### src/rtl/wash_pkg.sv
// Shared types for the wash cycle controller: phase/mode encodings, the
// seconds counter width and the per-mode program configuration.
package wash_pkg;

    localparam int SEC_W = 10;

    typedef logic [SEC_W-1:0] sec_t;

    typedef enum logic [2:0] {
        PH_IDLE  = 3'd0,
        PH_FILL  = 3'd1,
        PH_WASH  = 3'd2,
        PH_DRAIN = 3'd3,
        PH_RINSE = 3'd4,
        PH_SPIN  = 3'd5,
        PH_DONE  = 3'd6
    } phase_t;

    typedef enum logic [1:0] {
        MODE_QUICK  = 2'd0,
        MODE_NORMAL = 2'd1,
        MODE_HEAVY  = 2'd2,
        MODE_SPIN   = 2'd3
    } mode_t;

    typedef struct packed {
        sec_t       wash_len;
        logic [1:0] rinses;
    } prog_cfg_t;

    // Quick mode halves the wash but never below one second.
    function automatic prog_cfg_t prog_cfg(input mode_t m, input sec_t wash_s);
        prog_cfg_t c;
        c.wash_len = wash_s;
        c.rinses   = 2'd2;
        case (m)
            MODE_QUICK: begin
                c.wash_len = (wash_s > sec_t'(1)) ? (wash_s >> 1) : sec_t'(1);
                c.rinses   = 2'd1;
            end
            MODE_NORMAL: begin
                c.wash_len = wash_s;
                c.rinses   = 2'd2;
            end
            MODE_HEAVY: begin
                c.wash_len = wash_s << 1;
                c.rinses   = 2'd3;
            end
            MODE_SPIN: begin
                c.wash_len = wash_s;
                c.rinses   = 2'd0;
            end
            default: begin
                c.wash_len = wash_s;
                c.rinses   = 2'd0;
            end
        endcase
        return c;
    endfunction

endpackage

### src/rtl/wash_cycle_controller_if.sv
// Control/status bundle between the wash controller and its surroundings
// (divider tick, front-panel inputs, actuator and display outputs).
interface wash_cycle_controller_if;
    import wash_pkg::*;

    logic       tick_1hz;
    logic       start;
    logic       pause;
    logic [1:0] mode;
    logic       lid_open;

    logic [2:0] phase;
    sec_t       sec_left;
    logic       paused;
    logic       valve_on;
    logic       motor_on;
    logic       motor_dir;
    logic       pump_on;
    logic       done;
    logic       alarm;

    modport master (
        output tick_1hz, start, pause, mode, lid_open,
        input  phase, sec_left, paused, valve_on, motor_on, motor_dir,
               pump_on, done, alarm
    );

    modport slave (
        input  tick_1hz, start, pause, mode, lid_open,
        output phase, sec_left, paused, valve_on, motor_on, motor_dir,
               pump_on, done, alarm
    );

endinterface

### src/rtl/wash_edge_detect.sv
// Registered rising-edge detector: edge_out pulses for one cycle in the
// cycle after sig_in is first sampled high.
module wash_edge_detect (
    input  logic clk,
    input  logic rst,
    input  logic sig_in,
    output logic edge_out
);

    logic prev_q, prev_d;
    logic edge_q, edge_d;

    // Next history and edge pulse.
    always_comb begin
        prev_d = sig_in;
        edge_d = sig_in & ~prev_q;
    end

    // History and edge registers.
    always_ff @(posedge clk or posedge rst) begin
        if (rst) begin
            prev_q <= 1'b0;
            edge_q <= 1'b0;
        end else begin
            prev_q <= prev_d;
            edge_q <= edge_d;
        end
    end

    assign edge_out = edge_q;

endmodule

### src/rtl/wash_cycle_controller.sv
// Wash program sequencer (FILL/WASH/DRAIN/RINSE/SPIN/DONE) counting 1 Hz ticks.
// Optional lid interlock is enabled by defining WASH_LID_LOCK_EN.
module wash_cycle_controller #(
    parameter int FILL_S  = 10,
    parameter int WASH_S  = 30,
    parameter int DRAIN_S = 8,
    parameter int RINSE_S = 12,
    parameter int SPIN_S  = 15,
    parameter int DIR_S   = 4,
    parameter int ALARM_S = 3
) (
    input logic                   clk,
    input logic                   rst,
    wash_cycle_controller_if.slave bus
);
    import wash_pkg::*;

    localparam sec_t FILL_LEN  = sec_t'(FILL_S);
    localparam sec_t WASH_LEN  = sec_t'(WASH_S);
    localparam sec_t DRAIN_LEN = sec_t'(DRAIN_S);
    localparam sec_t RINSE_LEN = sec_t'(RINSE_S);
    localparam sec_t SPIN_LEN  = sec_t'(SPIN_S);
    localparam sec_t DIR_LEN   = sec_t'(DIR_S);
    localparam sec_t ALARM_LEN = sec_t'(ALARM_S);

    logic start_edge_s, pause_edge_s;
    logic running_s, start_ok_s, pause_hit_s, tick_ok_s, lid_force_s, run_d;
    prog_cfg_t start_cfg_s;

    phase_t     phase_q, phase_d;
    sec_t       sec_q, sec_d;
    sec_t       wash_len_q, wash_len_d;
    logic [1:0] rinse_q, rinse_d;
    sec_t       dir_cnt_q, dir_cnt_d;
    logic       dir_q, dir_d;
    logic       paused_q, paused_d;
    sec_t       alarm_cnt_q, alarm_cnt_d;
    logic       valve_q, valve_d;
    logic       motor_q, motor_d;
    logic       mdir_q, mdir_d;
    logic       pump_q, pump_d;
    logic       done_q, done_d;
    logic       alarm_q, alarm_d;

    wash_edge_detect u_start_edge (.clk(clk), .rst(rst), .sig_in(bus.start), .edge_out(start_edge_s));
    wash_edge_detect u_pause_edge (.clk(clk), .rst(rst), .sig_in(bus.pause), .edge_out(pause_edge_s));

    assign running_s = (phase_q != PH_IDLE) && (phase_q != PH_DONE);

`ifdef WASH_LID_LOCK_EN
    assign lid_force_s = running_s && bus.lid_open;
    assign start_ok_s  = start_edge_s && !running_s && !bus.lid_open;
`else
    logic lid_unused_s;
    assign lid_unused_s = bus.lid_open;
    assign lid_force_s  = 1'b0;
    assign start_ok_s   = start_edge_s && !running_s;
`endif

    // A pause edge always wins over a coincident tick, which is then dropped.
    assign pause_hit_s = running_s && pause_edge_s;
    assign tick_ok_s   = running_s && bus.tick_1hz && !paused_q && !pause_edge_s;
    assign start_cfg_s = prog_cfg(mode_t'(bus.mode), WASH_LEN);

    // Next-state sequencing and registered actuator decode.
    always_comb begin
        phase_d     = phase_q;
        sec_d       = sec_q;
        wash_len_d  = wash_len_q;
        rinse_d     = rinse_q;
        dir_cnt_d   = dir_cnt_q;
        dir_d       = dir_q;
        paused_d    = paused_q | lid_force_s;
        alarm_cnt_d = alarm_cnt_q;

        if (start_ok_s) begin
            wash_len_d  = start_cfg_s.wash_len;
            rinse_d     = start_cfg_s.rinses;
            paused_d    = 1'b0;
            dir_cnt_d   = sec_t'(0);
            dir_d       = 1'b0;
            alarm_cnt_d = sec_t'(0);
            if (mode_t'(bus.mode) == MODE_SPIN) begin
                phase_d = PH_DRAIN;
                sec_d   = DRAIN_LEN;
            end else begin
                phase_d = PH_FILL;
                sec_d   = FILL_LEN;
            end
        end else if (pause_hit_s) begin
            paused_d = lid_force_s | ~paused_q;
        end else if (tick_ok_s) begin
            if (sec_q > sec_t'(1)) begin
                sec_d = sec_q - sec_t'(1);
                if ((phase_q == PH_WASH) || (phase_q == PH_RINSE)) begin
                    if (dir_cnt_q == DIR_LEN - sec_t'(1)) begin
                        dir_cnt_d = sec_t'(0);
                        dir_d     = ~dir_q;
                    end else begin
                        dir_cnt_d = dir_cnt_q + sec_t'(1);
                    end
                end else begin
                    dir_cnt_d = dir_cnt_q;
                end
            end else begin
                dir_cnt_d = sec_t'(0);
                dir_d     = 1'b0;
                case (phase_q)
                    PH_FILL: begin
                        phase_d = PH_WASH;
                        sec_d   = wash_len_q;
                    end
                    PH_WASH, PH_RINSE: begin
                        phase_d = PH_DRAIN;
                        sec_d   = DRAIN_LEN;
                    end
                    PH_DRAIN: begin
                        if (rinse_q == 2'd0) begin
                            phase_d = PH_SPIN;
                            sec_d   = SPIN_LEN;
                        end else begin
                            phase_d = PH_RINSE;
                            sec_d   = RINSE_LEN;
                            rinse_d = rinse_q - 2'd1;
                        end
                    end
                    PH_SPIN: begin
                        phase_d     = PH_DONE;
                        sec_d       = sec_t'(0);
                        paused_d    = 1'b0;
                        alarm_cnt_d = ALARM_LEN;
                    end
                    default: begin
                        phase_d = PH_IDLE;
                        sec_d   = sec_t'(0);
                    end
                endcase
            end
        end else if ((phase_q == PH_DONE) && bus.tick_1hz) begin
            if (alarm_cnt_q != sec_t'(0)) begin
                alarm_cnt_d = alarm_cnt_q - sec_t'(1);
            end else begin
                alarm_cnt_d = alarm_cnt_q;
            end
        end else begin
            phase_d = phase_q;
        end

        run_d   = (phase_d != PH_IDLE) && (phase_d != PH_DONE) && !paused_d;
        valve_d = 1'b0;
        motor_d = 1'b0;
        mdir_d  = 1'b0;
        pump_d  = 1'b0;
        case (phase_d)
            PH_FILL: valve_d = run_d;
            PH_WASH, PH_RINSE: begin
                motor_d = run_d;
                mdir_d  = run_d & dir_d;
            end
            PH_DRAIN: pump_d = run_d;
            PH_SPIN: begin
                motor_d = run_d;
                pump_d  = run_d;
            end
            default: valve_d = 1'b0;
        endcase
        done_d  = (phase_d == PH_DONE);
        alarm_d = (phase_d == PH_DONE) && (alarm_cnt_d != sec_t'(0));
    end

    // State and output registers.
    always_ff @(posedge clk or posedge rst) begin
        if (rst) begin
            phase_q     <= PH_IDLE;
            sec_q       <= sec_t'(0);
            wash_len_q  <= sec_t'(0);
            rinse_q     <= 2'd0;
            dir_cnt_q   <= sec_t'(0);
            dir_q       <= 1'b0;
            paused_q    <= 1'b0;
            alarm_cnt_q <= sec_t'(0);
            valve_q     <= 1'b0;
            motor_q     <= 1'b0;
            mdir_q      <= 1'b0;
            pump_q      <= 1'b0;
            done_q      <= 1'b0;
            alarm_q     <= 1'b0;
        end else begin
            phase_q     <= phase_d;
            sec_q       <= sec_d;
            wash_len_q  <= wash_len_d;
            rinse_q     <= rinse_d;
            dir_cnt_q   <= dir_cnt_d;
            dir_q       <= dir_d;
            paused_q    <= paused_d;
            alarm_cnt_q <= alarm_cnt_d;
            valve_q     <= valve_d;
            motor_q     <= motor_d;
            mdir_q      <= mdir_d;
            pump_q      <= pump_d;
            done_q      <= done_d;
            alarm_q     <= alarm_d;
        end
    end

    assign bus.phase     = phase_q;
    assign bus.sec_left  = sec_q;
    assign bus.paused    = paused_q;
    assign bus.valve_on  = valve_q;
    assign bus.motor_on  = motor_q;
    assign bus.motor_dir = mdir_q;
    assign bus.pump_on   = pump_q;
    assign bus.done      = done_q;
    assign bus.alarm     = alarm_q;

endmodule
### src/flat_wrapper.sv
// flat-port wrapper written by rule: the top's interface ports become plain ports
module wash_cycle_controller_flat import wash_pkg::*;
#(
    parameter int FILL_S  = 10,
    parameter int WASH_S  = 30,
    parameter int DRAIN_S = 8,
    parameter int RINSE_S = 12,
    parameter int SPIN_S  = 15,
    parameter int DIR_S   = 4,
    parameter int ALARM_S = 3
)
  (clk, rst, bus_tick_1hz, bus_start, bus_pause, bus_mode, bus_lid_open, bus_phase, bus_sec_left, bus_paused, bus_valve_on, bus_motor_on, bus_motor_dir, bus_pump_on, bus_done, bus_alarm);
  wash_cycle_controller_if bus_i ();
  input logic clk;
  input logic rst;
  input wire logic [$bits(bus_i.tick_1hz)-1:0] bus_tick_1hz;
  input wire logic [$bits(bus_i.start)-1:0] bus_start;
  input wire logic [$bits(bus_i.pause)-1:0] bus_pause;
  input wire logic [$bits(bus_i.mode)-1:0] bus_mode;
  input wire logic [$bits(bus_i.lid_open)-1:0] bus_lid_open;
  output wire logic [$bits(bus_i.phase)-1:0] bus_phase;
  output wire logic [$bits(bus_i.sec_left)-1:0] bus_sec_left;
  output wire logic [$bits(bus_i.paused)-1:0] bus_paused;
  output wire logic [$bits(bus_i.valve_on)-1:0] bus_valve_on;
  output wire logic [$bits(bus_i.motor_on)-1:0] bus_motor_on;
  output wire logic [$bits(bus_i.motor_dir)-1:0] bus_motor_dir;
  output wire logic [$bits(bus_i.pump_on)-1:0] bus_pump_on;
  output wire logic [$bits(bus_i.done)-1:0] bus_done;
  output wire logic [$bits(bus_i.alarm)-1:0] bus_alarm;
  assign bus_i.tick_1hz = bus_tick_1hz;
  assign bus_i.start = bus_start;
  assign bus_i.pause = bus_pause;
  assign bus_i.mode = bus_mode;
  assign bus_i.lid_open = bus_lid_open;
  assign bus_phase = bus_i.phase;
  assign bus_sec_left = bus_i.sec_left;
  assign bus_paused = bus_i.paused;
  assign bus_valve_on = bus_i.valve_on;
  assign bus_motor_on = bus_i.motor_on;
  assign bus_motor_dir = bus_i.motor_dir;
  assign bus_pump_on = bus_i.pump_on;
  assign bus_done = bus_i.done;
  assign bus_alarm = bus_i.alarm;
  wash_cycle_controller #(.FILL_S(FILL_S), .WASH_S(WASH_S), .DRAIN_S(DRAIN_S), .RINSE_S(RINSE_S), .SPIN_S(SPIN_S), .DIR_S(DIR_S), .ALARM_S(ALARM_S)) u_core (.clk(clk), .rst(rst), .bus(bus_i));
endmodule
### config.mk
export PLATFORM = ihp-sg13g2
export DESIGN_NAME = wash_cycle_controller_flat
export DESIGN_NICKNAME = d
export VERILOG_FILES = /design/src/rtl/wash_pkg.sv /design/src/rtl/wash_cycle_controller_if.sv /design/src/rtl/wash_edge_detect.sv /design/src/rtl/wash_cycle_controller.sv /design/src/flat_wrapper.sv
export SDC_FILE = /design/constraint.sdc
export NUM_CORES = 1
export LEC_CHECK = 0
export BUFFER_PORTS_ARGS = -buffer_cell sg13g2_buf_2
export CORE_AREA = 20 20 161 164
export DETAILED_ROUTE_END_ITERATION = 12
export DIE_AREA = 0 0 181 184
export GPL_ROUTABILITY_DRIVEN = 0
export GPL_TIMING_DRIVEN = 0
export SLEW_MARGIN = 5
export SYNTH_ARGS = -nofsm -noshare
export SYNTH_HDL_FRONTEND = slang
export SYNTH_SLANG_ARGS = --single-unit
### constraint.sdc
create_clock -name clk -period 1.4 [get_ports clk]
set_clock_uncertainty 0.1 [all_clocks]
set_input_delay 0.28 -clock clk [delete_from_list [all_inputs] [get_ports clk]]
set_output_delay 0.28 -clock clk [all_outputs]
set_load 0.01 [all_outputs]
* Word-level counts from Yosys, hierarchy flattened
Cells that the tools add are included.
** Cells by class
- Add/sub/neg operators :: 4
- Bitwise logic cells :: 7
- Eq/ne operators :: 22
- Reduce and logical (&&, ||, !) cells :: 30
- Mux-type cells :: 49
- Order comparisons :: 1
** Operators with widths (number)
- $mux 10 :: 17
- $pmux 12 s4 :: 1
- $pmux 10 s3 :: 1
- $reduce_bool 10->1 :: 2
- $sub 10x1->10 const B :: 2
- $eq 3x3->1 const B :: 6
- $mux 2 :: 9
- $mux 1 :: 16
- $eq 3x2->1 const B :: 4
- $mux 3 :: 4
- $pmux 3 s4 :: 1
- $add 10x1->10 const B :: 1
- $eq 10x2->1 const B :: 1
- $gt 10x1->1 const B :: 1
- $logic_and 1x1->1 :: 10
- $eq 3x1->1 const B :: 2
- $ne 2x1->1 const B :: 3
- $ne 3x3->1 const B :: 2
- $reduce_bool 3->1 :: 2
- $reduce_or 2->1 :: 3
- $reduce_and 5->1 :: 1
- $eq 2x2->1 const B :: 2
- $logic_not 1->1 :: 4
- $logic_not 2->1 :: 2
- other kinds (10) :: 16
** Word-level totals
- Register bits :: 57
- Bits of input ports :: 8
- Word-level logic and storage cells :: 131

* Longest topological paths before layout
Gate-level depths: netlist of the first run.
- Word-level depth :: 13
- Depth in mapped cells :: 9

* Hierarchy
From an unflattened synthesis of the first run, not the netlist that was laid out.
** Second synthesis, totals
- Cell total of the unflattened synthesis :: 339
- Area, all modules :: 5239.8 um^2
** By module, submodules not included
- wash_cycle_controller :: cells an instance 331, sequential area each 2351.5 um^2, area an instance 5007.6 um^2, instances 1
- wash_edge_detect :: cells an instance 4, sequential area each 98.0 um^2, area an instance 116.1 um^2, instances 2

* Worst setup path after synthesis of the first run
No wires, ideal clock.
- Kind :: in2reg
- From :: input port bus_tick_1hz
- To :: register u_core.mdir_q, in the netlist u_core.bus.motor_dir
- Setup time :: 0.136 ns
- Stages on the path :: 9
- Buffers on the path :: 2
- Arrival :: 1.334 ns
- Required time :: 1.164 ns
- Slack :: -0.170 ns
- Path through :: nor2b_1 > and4_1 > buf_2 > buf_2 > nand4_1 > nor3_1 > xnor2_1 > nand2b_1 > nor4_2
** On the way
- Word-level cells in the longest chain between the ends :: 11
- Elaborated cells between the ends (all ways) :: 22
** RTL lines
- start: declaration :: line flat_wrapper.sv:16 : input wire logic [$bits(bus_i.tick_1hz)-1:0] bus_tick_1hz;
- $logic_and 1x1->1 (*) (3 in a row) :: line wash_cycle_controller.sv:62 : assign tick_ok_s = running_s && bus.tick_1hz && !paused_q && !pause_edge_s;
- $mux 3 :: line wash_cycle_controller.sv:92 : end else if (tick_ok_s) begin
- $mux 3 :: line wash_cycle_controller.sv:90 : end else if (pause_hit_s) begin
- $mux 3 :: line wash_cycle_controller.sv:76 : if (start_ok_s) begin
- $ne 3x3->1 or $reduce_bool 3->1 (tied branches) :: line wash_cycle_controller.sv:149 : run_d = (phase_d != PH_IDLE) && (phase_d != PH_DONE) && !paused_d;
- $logic_and 1x1->1 (2 in a row) :: line wash_cycle_controller.sv:149
- $and 1x1->1 :: line wash_cycle_controller.sv:158 : mdir_d = run_d & dir_d;
- $mux 1 (*) :: line wash_cycle_controller.sv:154 : case (phase_d)
- named net u_core.mdir_d :: line wash_cycle_controller.sv:40 : logic mdir_q, mdir_d;
- end signal: assignment :: line wash_cycle_controller.sv:199 : mdir_q <= mdir_d;
- end: declaration :: line wash_cycle_controller.sv:40
The timed path passes the listed nets; every way through them passes the cells marked *.
A chain may end at the register's enable or synchronous reset.

* Worst setup path after layout of the first run
- From :: register u_core.sec_q[4], in the netlist u_core.bus.sec_left[4]
- To :: register u_core.alarm_q, in the netlist u_core.bus.alarm
** On the way
- Word-level cells in the longest chain between the ends :: 7
- Elaborated cells between the ends (all ways) :: 12
** RTL lines
- start: declaration :: line wash_cycle_controller.sv:31 : sec_t sec_q, sec_d;
- start signal: assignment :: line wash_cycle_controller.sv:175 : sec_q <= sec_t'(0);
- $gt 10x1->1 :: line wash_cycle_controller.sv:93 : if (sec_q > sec_t'(1)) begin
- $mux 10 :: line wash_cycle_controller.sv:93
- $mux 10 :: line wash_cycle_controller.sv:92
- $mux 10 :: line wash_cycle_controller.sv:90
- $mux 10 :: line wash_cycle_controller.sv:76
- named net u_core.alarm_cnt_d[7] :: line wash_cycle_controller.sv:37 : sec_t alarm_cnt_q, alarm_cnt_d;
- $reduce_bool 10->1 :: line wash_cycle_controller.sv:168 : alarm_d = (phase_d == PH_DONE) && (alarm_cnt_d != sec_t'(0));
- $logic_and 1x1->1 :: line wash_cycle_controller.sv:168
- named net u_core.alarm_d :: line wash_cycle_controller.sv:43 : logic alarm_q, alarm_d;
- end signal: assignment :: line wash_cycle_controller.sv:202 : alarm_q <= alarm_d;
- end: declaration :: line wash_cycle_controller.sv:43
The timed path passes the listed nets, and every way through them passes these cells.

==> results of run 1 <==
power by group:
group	internal (mW)	switching [mW]	total (mW)
logic	0.513	0.469	0.982
clock network	0.498	0.363	0.862
registers	2.28	0.136	2.41
total	3.29	0.968	4.26
flip-flops by register name, summed over array words and instances (netlist names), 2 cells and up:
signal	cells
u_core.alarm_cnt_q	10
u_core.bus.sec_left	10
u_core.dir_cnt_q	10
u_core.wash_len_q	5
u_core.bus.phase	3
u_core.rinse_q	2
through the flow:
stage	worst slack (ns)	TNS (ns)	cell area [um^2]	instances
2_1_floorplan	-0.0762	-0.0783	5070	315
3_3_place_gp	-0.370	-5.78	5300	341
3_5_place_dp	-0.543	-10.79	5450	361
4_1_cts	-0.154	-0.986	6290	419
5_1_grt	-0.283	-4.90	6700	445
6_report	-0.188	-2.31	6700	445
cells by family after synthesis:
kind of cell / synth area share (%)
AOI/OAI and AO/OA: 13.7
xor gates and xnor gates: 4.03
buffers and inverters: 3.28
DFF: 50.6
muxes: 0.720
and+or+nand+nor: 27.7
layer usage:
metal   vias to the layer above  global-route usage [%]  part of all wire [%]
Metal5                        -                       0                  0.16
Metal4                        2                   0.288                   7.9
Metal3                      143                    6.45                    39
Metal2                     1315                    12.5                    53
Metal1                     1414                       -                     -
timing repair:
item	CTS	global route
cloned	0	0
resized for setup	43	35
pin swaps	38	31
setup buffers	46	29
endpoints found under the setup margin	44	37
worst max-delay path, delay by kind of cell (launching register included):
family                 cells  cell delay (ns)
flip-flops                 1             0.18
AND/OR/NAND/NOR            4             0.69
AO/OA/AOI/OAI              3             0.30
buffers and inverters      2             0.20
final cells by class:
class | count | area [um^2] | share of cell area (%)
clock inverters | 4 | 21.8 | 0.325
inverters | 14 | 79.8 | 1.19
multi-input cells | 238 | 2460 | 36.7
flip-flops and latches | 52 | 2570 | 38.3
clock buffers | 11 | 227 | 3.39
repair buffers | 116 | 1200 | 17.9
plain buffers | 10 | 149 | 2.22
worst max path at each step:
| stage | slack [ns] | endpoint | start | depth (start not counted) |
|---|---|---|---|---|
| floorplan | -0.08 | u_core.bus.motor_dir | u_core.bus.phase[1] | 9 |
| global placement | -0.37 | u_core.dir_cnt_q[9] | bus_tick_1hz | 7 |
| detailed placement | -0.54 | u_core.bus.motor_dir | bus_tick_1hz | 11 |
| CTS | -0.15 | u_core.bus.motor_dir | u_core.bus.sec_left[7] | 8 |
| global route | -0.28 | u_core.bus.alarm | u_core.bus.sec_left[7] | 9 |
| finish | -0.19 | u_core.bus.alarm | u_core.bus.sec_left[4] | 9 |
cells in the mapped netlist (all sizes together) (2+ instances only):
cell type and instances:
nor2b 9, and4 4, nor4 10, xnor2 8, or2 5, nand2 28
a21oi 23, or3 4, nor3 13, mux2 2, inv 14, nand3b 4
dfrbpq 52, nand2b 8, buf 11, o21ai 35, nand4 9, xor2 6
a22oi 8, and2 9, nand3 17, nor2 29, a21o 4
==> summary.txt, run 1 <==
STA
  – Worst Setup Slack, final: -0.188 ns
  – Headroom to the max-slew limit: between 80% and 90%
  – Crit share post-route: 113%
  – Number of max-slew violations in the final report: 0
  – Number of endpoints with negative hold slack in the final report: 0
  – Slew of the pin with the lowest slew margin: ~0.27 ns
  – Fin crit period: about 1.6 ns
  – Final setup viols: 25
  – Hold WS: ~0.096 ns
  – Unrepaired setup endpoints after global routing: yes
  – Pins over their fanout limit: 0
  – Max Clock Freq: between 600 and 700 MHz

Status
  – Violations in the final reports: negative setup slack
  – Result of the run: complete, but fails checks

Floorplan
  – Core region area: roughly 20000 um^2
  – Height of the die: 184 um
  – Die Wd: roughly 180 um
  – Initial cell density of the core: 25.6%
  – Die area: roughly 33000 um^2
  – Number of ports placed on the die boundary: 28
  – Row count: 37
  – Num tapcells: 0

Final layout
  – Share of final-layout standard cells stronger than drive strength 1: 24.7%
  – Commonest non-fill, non-tap cells in the layout: 69 x sg13g2_buf_1, 42 x sg13g2_dfrbpq_1, 41 x sg13g2_buf_2, 35 x sg13g2_o21ai_1, 23 x sg13g2_nand2_1
  – Commonest non-fill, non-tap cell in the layout: sg13g2_buf_1
  – Area overhead of the layout relative to synthesis: 32.9%
  – Net total in the final layout: between 400 and 500
  – Filler Cell Count: about 1300
  – Utilization of the core after routing: between 30 and 40%
  – Count of inserted antenna diode cells: 0

Drt
  – Vias: roughly 2900
  – Drt pass-1 iters: 4
  – DRC viols: 0
  – Metal2 Routed Length: 6.05 mm
  – DR WL Metal4: roughly 910 um
  – Violation count after the first detailed-routing iteration: 226
  – Routed WL per cell: around 26 um
  – Drt total wl: between 10 and 15 mm
  – Detailed-route vias per instance: about 6.5
  – Routed Antenna Nets: 0
  – Metal3 layer wire length in the routed design: ~4.5 mm

Logic synthesis
  – Top-area cell type share of the netlist area: between 50% and 60%
  – Main synth FF type: sg13g2_dfrbpq_1
  – FF+latch count, synth: between 50 and 60
  – Number of warning messages in the yosys log: 1
  – Post-Synthesis Cell Area: between 5000 and 6000 um^2
  – Mean cell area of the mapped netlist: 16.0 um^2
  – Post-synth net total: around 320
  – Top cells by area in the synthesized netlist: sg13g2_dfrbpq_1 51%, sg13g2_o21ai_1 6.3%, sg13g2_nor2_1 4.0%, sg13g2_nand2_1 3.9%, sg13g2_a21oi_1 3.8%
  – Instance count of the mapped netlist: ~320
  – Part of the Yosys area used for sequential elements: between 50% and 60%
  – Number of distinct standard cells referenced by the synthesized netlist: 33
  – Biggest area consumer among synthesized cells: sg13g2_dfrbpq_1

Setup path
  – Cells along the critical path: or4_1 > buf_1 > nor4_2 > nor2_2 > buf_1 > a22oi_1 > o21ai_1 > nor4_2 > a21oi_1
  – Worst r2r src: u_core.bus.sec_left[4]
  – Type of origin of the critical path: flop
  – Worst setup slack for register-to-register paths: -0.19 ns
  – Slowest cell on the critical path: sg13g2_or4_1
  – Crit Path Max Fanout: 4
  – Endpoint kind of the worst setup timing path: flop
  – CP peak stage delay: about 0.25 ns
  – Reg2reg end: u_core.bus.alarm
  – Category of the critical setup timing path: flop to flop
  – Worst Path Required: between 1 and 1.5 ns
  – Number of cells traversed by the worst register-to-register path: 9
  – Signal arrival time at the worst endpoint: roughly 1.5 ns

Clocking
  – Sink Count: between 50 and 60
  – Clock edge transition at the registers on the reported setup and hold paths: around 0.03 ns
  – Library cell used as clock root buffer: sg13g2_buf_8
  – CTS buffer count: 9
  – TritonCTS clock tree: done
  – Later-pin clock latency in the skew report: approximately 0.18 ns
  – CTS Hold Bufs: 0
  – Htree depth: 3
  – Clock Tree Buf Depth: 2

Global route
  – Number of global-route vias before repair: between 2000 and 3000
  – GRT Total Usage: ~4.6%
  – Initial antenna violation count: 0
  – Wire length of the first global-routing pass: around 18 mm
  – GR Overflow Total: 0
  – Largest net degree at the start of global routing: 9

Place
  – Post-DP HPWL: slightly below 8 mm
  – Buffers added on ports: 26

Pwr
  – PwrDens: 635 nW/um^2
  – Overall power: 4.26 mW
  – Maximum VDD drop: slightly above 7 mV
  – Leakage power total: approximately 850 nW

Min path
  – Worst Hold Endpoint: u_core.u_start_edge.prev_q
  – Worst min-delay path startpoint: bus_start
  – Worst Hold Depth: 1
  – Min-delay worst type: primary input to flop

Job
  – Number of maximum-capacitance violations: 0
No activity file was read; power rests on OpenSTA's default activity.
==> inputs of run 2 (changes only) <==
BUFFER_PORTS_ARGS = unset   (was -buffer_cell sg13g2_buf_2)
DONT_BUFFER_PORTS = 1   (was unset)
==> run 2 against run 1 <==
Via count up 2.3%. Final cell count is 0.22% lower. Largest cell class unchanged. The run still ends with negative setup slack unresolved. Critical path type unchanged. Hold slack worse by 0.066 ns.
==> summary.txt, run 2 (synthesis results as in run 1) <==
Status
  – Result of the run: complete, but fails checks
  – Violations in the final reports: negative setup slack

Min path
  – Worst Hold Endpoint: u_core.u_start_edge.prev_q
  – Worst Hold Depth: 0
  – Worst min-delay path startpoint: bus_start
  – Min-delay worst type: primary input to flop

Setup path
  – Signal arrival time at the worst endpoint: ~1.7 ns
  – Worst r2r src: u_core.bus.phase[1]
  – Crit Path Max Fanout: 8
  – Reg2reg end: u_core.bus.done
  – Worst Path Required: 1.36 ns
  – Endpoint kind of the worst setup timing path: flop
  – Category of the critical setup timing path: flop to flop
  – Number of cells traversed by the worst register-to-register path: 11
  – Worst setup slack for register-to-register paths: -0.29 ns
  – Type of origin of the critical path: flop

Global route
  – Number of global-route vias before repair: approximately 2800
  – Largest net degree at the start of global routing: 9
  – GR Overflow Total: 0
  – Wire length of the first global-routing pass: roughly 18 mm
  – Initial antenna violation count: 0
  – GRT Total Usage: 4.87%

STA
  – Pins over their fanout limit: 0
  – Number of max-slew violations in the final report: 0
  – Unrepaired setup endpoints after global routing: yes
  – Worst Setup Slack, final: -0.294 ns
  – Fin crit period: between 1.5 and 2 ns
  – Crit share post-route: 121%
  – Fin Setup TNS: -5.79 ns
  – Final setup viols: 38
  – Number of endpoints with negative hold slack in the final report: 0
  – Max Clock Freq: 590 MHz
  – Hold WS: 0.0294 ns
  – Slew of the pin with the lowest slew margin: between 0.2 and 0.3 ns
  – Headroom to the max-slew limit: 89.0%

Place
  – Buffers added on ports: 0
  – Total placed cells including tap cells: ~340
  – Post-DP HPWL: roughly 7.6 mm
  – Worst slack at placement: -0.517 ns
  – Placement-stage cell area: between 5000 and 6000 um^2

Drt
  – Detailed-route vias per instance: between 6 and 7
  – Vias: about 3000
  – Drt total wl: around 13 mm
  – DRC viols: 0
  – Routed Antenna Nets: 0
  – Violation count after the first detailed-routing iteration: around 190
  – Drt pass-1 iters: 4
  – Routed WL per cell: 28.3 um

Floorplan
  – Core region area: roughly 20000 um^2
  – Height of the die: around 180 um
  – Num tapcells: 0
  – Initial cell density of the core: ~26%
  – Die area: about 33000 um^2
  – Number of ports placed on the die boundary: 28
  – Die Wd: ~180 um
  – Row count: 37

Pwr
  – PwrDens: ~620 nW/um^2
  – Maximum VDD drop: ~5.3 mV
  – Switching power summed over all nets: between 1 and 1.5 mW
  – Part of the total power dissipated in the clock network: roughly a fifth
  – Sequential fraction of design power: roughly 57%
  – Internal: around 3.3 mW
  – Leakage power total: roughly 850 nW
  – Part of the power in combinational logic: 22.1%
  – Switching Fraction: 23.7%

Clocking
  – Clock Tree Buf Depth: 2
  – CTS buffer count: 9
  – Library cell used as clock root buffer: sg13g2_buf_8
  – Later-pin clock latency in the skew report: 0.18 ns
  – Htree depth: 3
  – Clock edge transition at the registers on the reported setup and hold paths: about 0.030 ns
  – Sink Count: between 50 and 60
  – TritonCTS clock tree: done

Job
  – Number of maximum-capacitance violations: 0

Final layout
  – Commonest non-fill, non-tap cells in the layout: 83 x sg13g2_buf_1, 45 x sg13g2_dfrbpq_1, 35 x sg13g2_o21ai_1, 24 x sg13g2_buf_8, 21 x sg13g2_nor2_1
  – Post-route insts no fill: about 440
  – Area overhead of the layout relative to synthesis: 37.7%
  – Count of inserted antenna diode cells: 0
  – Commonest non-fill, non-tap cell in the layout: sg13g2_buf_1
  – Final Instance Area: 6940 um^2
  – Share of final-layout standard cells stronger than drive strength 1: between 20 and 25%
  – Net total in the final layout: ~450
  – Filler Cell Count: between 1000 and 1500
-- run 2: changes by cell type in the layout (fill, tap and decap cells not counted), moves of 6 or more --
cell,change
sg13g2_nand2_2,+6
sg13g2_buf_1,+14
sg13g2_buf_2,-23
sg13g2_buf_8,+7
sg13g2_nand2_1,-6
-- run 2: critical path, stage by stage (launching register included) --
cell             delay, ns
sg13g2_dfrbpq_2       0.25
sg13g2_or3_1          0.20
sg13g2_buf_2          0.10
sg13g2_buf_2          0.08
sg13g2_a21oi_2        0.10
sg13g2_buf_8          0.10
sg13g2_buf_8          0.06
sg13g2_nand3_1        0.09
sg13g2_o21ai_1        0.15
sg13g2_nand3_1        0.20
sg13g2_buf_1          0.11
sg13g2_inv_1          0.03
-- run 2: how the worst max path moves through the flow --
| stage | start | endpoint | slack, ns |
|---|---|---|---|
| 2_1_floorplan | u_core.bus.phase[1] | u_core.bus.motor_dir | -0.08 |
| 3_3_place_gp | u_core.bus.phase[1] | u_core.bus.alarm | -0.37 |
| 3_5_place_dp | u_core.bus.phase[1] | u_core.bus.motor_dir | -0.52 |
| 4_1_cts | u_core.bus.phase[1] | u_core.bus.motor_dir | -0.21 |
| 5_1_grt | u_core.bus.phase[0] | u_core.bus.done | -0.41 |
| 6_report | u_core.bus.phase[1] | u_core.bus.done | -0.29 |
-- run 2: area by class of cell --
type                       count  area [um^2]  area share [%]
clock inverter                 4         21.8           0.314
inverter                      14         79.8            1.15
clock buffer                  12          234            3.37
multi-input combinational    238         2540            36.6
sequential                    52         2560            36.9
timing repair buffer         113         1320            19.0
buffer                        11          185            2.67
-- run 2: per-stage QoR --
| step | total power [mW] | utilization (%) |
|---|---|---|
| after floorplan | 2.81 | - |
| after detailed placement | 2.99 | 26.5 |
| after global routing | 4.48 | 35.3 |
| after CTS | 4.12 | 33.1 |
| after global placement | 2.96 | 25.8 |
| final | 4.32 | 35.3 |
-- run 2: power by group through the flow --
stage / clock network, mW / registers (mW) / logic, mW
finish: 0.885 / 2.48 / 0.955
global route: 0.946 / 2.51 / 1.03
CTS: 0.900 / 2.48 / 0.740
detailed placement: 0 / 2.49 / 0.499
global placement: 0 / 2.49 / 0.474
floorplan: 0 / 2.42 / 0.391
-- run 2: timing repair --
item	CTS	global route
hold buffers	0	0
pin swaps	41	27
endpoints found under the setup margin	45	46
setup buffers	84	27
resized for setup	58	52
-- run 2: layer usage --
| metal | track usage (%) | vias up | wire length (um) |
|---|---|---|---|
| Metal5 | 0 | - | 0 |
| Metal4 | 0.563 | 0 | 1130 |
| Metal3 | 6.42 | 153 | 4730 |
| Metal2 | 13.5 | 1379 | 6720 |
| Metal1 | - | 1408 | - |
==> inputs of run 3 (changes only) <==
CORE_AREA = 20 20 163 166   (was 20 20 161 164)
DIE_AREA = 0 0 183 186   (was 0 0 181 184)
SYNTH_HIERARCHICAL = 1   (was unset)
==> run 3 against run 2 <==
The run still ends with negative setup slack unresolved. Core utilization is 1.7 points lower. Synthesized area rose by 4.0%. Maximum frequency rose by 6.3%. Synthesized cell count increased by 7.6%. Sequential power up 17%. Sequential cell count stayed put. Worst setup slack improved by 0.10 ns. Die area grew 2.2%. Register-to-register slack improved by 0.10 ns. Critical path type unchanged. Critical endpoint is now u_core/bus.alarm. Largest cell class is now multi-input gates. Highest routed layer unchanged.
==> summary.txt, run 3 <==
Logic synthesis
  – Top cells by area in the synthesized netlist: sg13g2_dfrbpq_1 49%, sg13g2_o21ai_1 5.7%, sg13g2_nor2_1 4.7%, sg13g2_nand2_1 4.0%, sg13g2_nor3_1 3.5%
  – Instance count of the mapped netlist: ~340
  – Main synth FF type: sg13g2_dfrbpq_1
  – Number of distinct standard cells referenced by the synthesized netlist: 32
  – Biggest area consumer among synthesized cells: sg13g2_dfrbpq_1
  – FF+latch count, synth: between 50 and 60
  – Number of warning messages in the yosys log: 6
  – Post-synth net total: approximately 350
  – List of most frequent post-synthesis cells: 52 x sg13g2_dfrbpq_1, 34 x sg13g2_nor2_1, 33 x sg13g2_o21ai_1
  – Mean cell area of the mapped netlist: between 15 and 20 um^2
  – Cell with the most instances after synthesis: sg13g2_dfrbpq_1
  – Top-area cell type share of the netlist area: between 40% and 50%
  – Part of the Yosys area used for sequential elements: between 40% and 50%
  – Post-Synthesis Cell Area: 5240 um^2

Global route
  – GR Overflow Total: 0
  – Initial antenna violation count: 0
  – Wire length of the first global-routing pass: about 18 mm
  – Number of global-route vias before repair: roughly 2800
  – Largest net degree at the start of global routing: 9
  – GRT Total Usage: 4.79%

STA
  – Slew of the pin with the lowest slew margin: ~0.34 ns
  – Headroom to the max-slew limit: 86.5%
  – Crit share post-route: 114%
  – Fin crit period: around 1.6 ns
  – Final setup viols: 19
  – Number of endpoints with negative hold slack in the final report: 0
  – Unrepaired setup endpoints after global routing: yes
  – Pins over their fanout limit: 0
  – Worst Setup Slack, final: -0.193 ns
  – Max Clock Freq: 628 MHz
  – Number of max-slew violations in the final report: 0

Floorplan
  – Die Wd: between 150 and 200 um
  – Row count: 37
  – Num tapcells: 0
  – Height of the die: 186 um
  – Die area: approximately 34000 um^2
  – Initial cell density of the core: 26.3%
  – Core region area: 19900 um^2
  – Number of ports placed on the die boundary: 28

Setup path
  – Worst r2r src: u_core/bus.phase[0]
  – Slowest cell on the critical path: sg13g2_dfrbpq_2
  – Category of the critical setup timing path: flop to flop
  – Worst setup slack for register-to-register paths: -0.19 ns
  – Type of origin of the critical path: flop
  – Number of cells traversed by the worst register-to-register path: 11
  – Signal arrival time at the worst endpoint: 1.56 ns
  – Worst Path Required: between 1 and 1.5 ns
  – Crit Path Max Fanout: 5
  – Most frequent CP cell: sg13g2_buf_1
  – Setup crit start: u_core/bus.phase[0]
  – CP peak stage delay: 0.23 ns
  – Endpoint kind of the worst setup timing path: flop
  – Reg2reg end: u_core/bus.alarm
  – Cells along the critical path: buf_8 > buf_16 > nand2b_2 > buf_1 > buf_1 > o21ai_1 > nand2b_1 > nand3_1 > or2_1 > nor4_2 > a21oi_1

Pwr
  – Leakage power total: between 800 and 900 nW
  – Switching power summed over all nets: about 1.5 mW
  – Internal: between 3 and 4 mW
  – Maximum VDD drop: roughly 12 mV
  – Switching Fraction: 28.3%
  – Part of the power in combinational logic: 29.8%
  – Sequential fraction of design power: a little over half
  – Part of the total power dissipated in the clock network: between 10% and 20%
  – PwrDens: roughly 800 nW/um^2

Clocking
  – Library cell used as clock root buffer: sg13g2_buf_8
  – Clock edge transition at the registers on the reported setup and hold paths: 0.03 ns
  – Clock Tree Buf Depth: 2
  – Later-pin clock latency in the skew report: 0.18 ns
  – CTS buffer count: 9
  – Sink Count: 52
  – CTS Hold Bufs: 0
  – TritonCTS clock tree: done
  – Htree depth: 3

Min path
  – Worst Hold Endpoint: u_core/u_pause_edge/prev_q
  – Worst min-delay path startpoint: bus_pause
  – Min-delay worst type: primary input to flop
  – Worst Hold Depth: 0

Final layout
  – Utilization of the core after routing: approximately 34%
  – Area of the multi-input gates: 2620 um^2
  – Commonest non-fill, non-tap cell in the layout: sg13g2_buf_1
  – Count of inserted antenna diode cells: 0
  – Final Instance Area: approximately 6700 um^2
  – Share of final-layout standard cells stronger than drive strength 1: 25.5%
  – Area overhead of the layout relative to synthesis: 27.9%
  – Commonest non-fill, non-tap cells in the layout: 54 x sg13g2_buf_1, 39 x sg13g2_dfrbpq_1, 33 x sg13g2_o21ai_1, 29 x sg13g2_inv_1, 25 x sg13g2_nor2_1
  – Seq. cell area: around 2600 um^2
  – Post-route insts no fill: about 440
  – Filler Cell Count: 1280
  – Net total in the final layout: roughly 440

Drt
  – Routed Antenna Nets: 0
  – Routed WL per cell: 27.6 um
  – Drt pass-1 iters: 4
  – Vias: between 2000 and 3000
  – Violation count after the first detailed-routing iteration: roughly 140
  – DRC viols: 0
  – Detailed-route vias per instance: 6.52
  – Drt total wl: 12.0 mm

Status
  – Violations in the final reports: negative setup slack
  – Result of the run: complete, but fails checks

Place
  – Total placed cells including tap cells: 358
  – Placement-stage cell area: about 5400 um^2
  – Buffers added on ports: 0
  – Post-DP HPWL: around 8 mm

Job
  – Number of maximum-capacitance violations: 0
[run 3: cells by family after synthesis]
family	count (synthesis)	synth area share [%]
buffers and inverters	39	4.95
flip-flops	52	48.6
XOR/XNOR	11	3.05
multiplexers	4	1.39
AND/OR/NAND/NOR	165	29.2
AO/OA/AOI/OAI	68	12.8
[run 3: power by group through the flow]
stage	registers [mW]	clock network (mW)	logic, mW
after floorplan	2.77	0	0.855
after global placement	2.88	0	1.03
after detailed placement	2.89	0	1.09
after CTS	2.90	0.878	1.40
after global routing	2.96	0.917	1.73
final	2.90	0.861	1.59
[run 3: final cells by class]
cell class	count	area share [%]
Multi-Input combinational cell	248	39.1
Inverter	26	2.14
Clock buffer	9	3.17
Sequential cell	52	38.3
Clock inverter	4	0.325
Timing Repair Buffer	83	13.7
Buffer	13	3.25
[run 3: metal layers]
metal / track usage [%] / up-vias / routed length [um]
Metal5: 0 / - / 0
Metal4: 0.296 / 0 / 690
Metal3: 7.01 / 89 / 5140
Metal2: 12.6 / 1336 / 6170
Metal1: - / 1412 / -
[run 3: worst max-delay path by stage]
stage | slack [ns] | endpoint | cells after the start
4_1_cts | -0.20 | u_core/bus.alarm | 9
3_3_place_gp | -0.31 | u_core/bus.motor_dir | 6
5_1_grt | -0.27 | u_core/bus.pump_on | 10
2_1_floorplan | -0.03 | u_core/dir_cnt_q[9] | 7
3_5_place_dp | -0.62 | u_core/bus.alarm | 11
6_report | -0.19 | u_core/bus.alarm | 11
[run 3: per-stage QoR]
stage | hold slack (ns) | setup TNS (ns) | setup slack [ns] | power (mW)
2_1_floorplan | 0.123 | -0.0475 | -0.0261 | 3.62
3_3_place_gp | 0.127 | -4.36 | -0.307 | 3.91
3_5_place_dp | 0.133 | -11.86 | -0.616 | 3.97
4_1_cts | 0.0146 | -1.72 | -0.198 | 5.18
5_1_grt | 0.00616 | -3.74 | -0.268 | 5.61
6_report | 0.0245 | -1.75 | -0.193 | 5.36
[run 3: critical path: cells and delay by family, from the launching register on]
family	cells	cell delay (ns)
and+or+nand+nor	5	0.61
buffers and inverters	4	0.36
DFF	1	0.23
AOI/OAI and AO/OA	2	0.18
[run 3: repair_timing]
item                       in CTS  in global routing
resized for setup              81                 35
pin swaps                      37                 40
setup buffers                  51                 27
setup endpoints to repair      45                 40
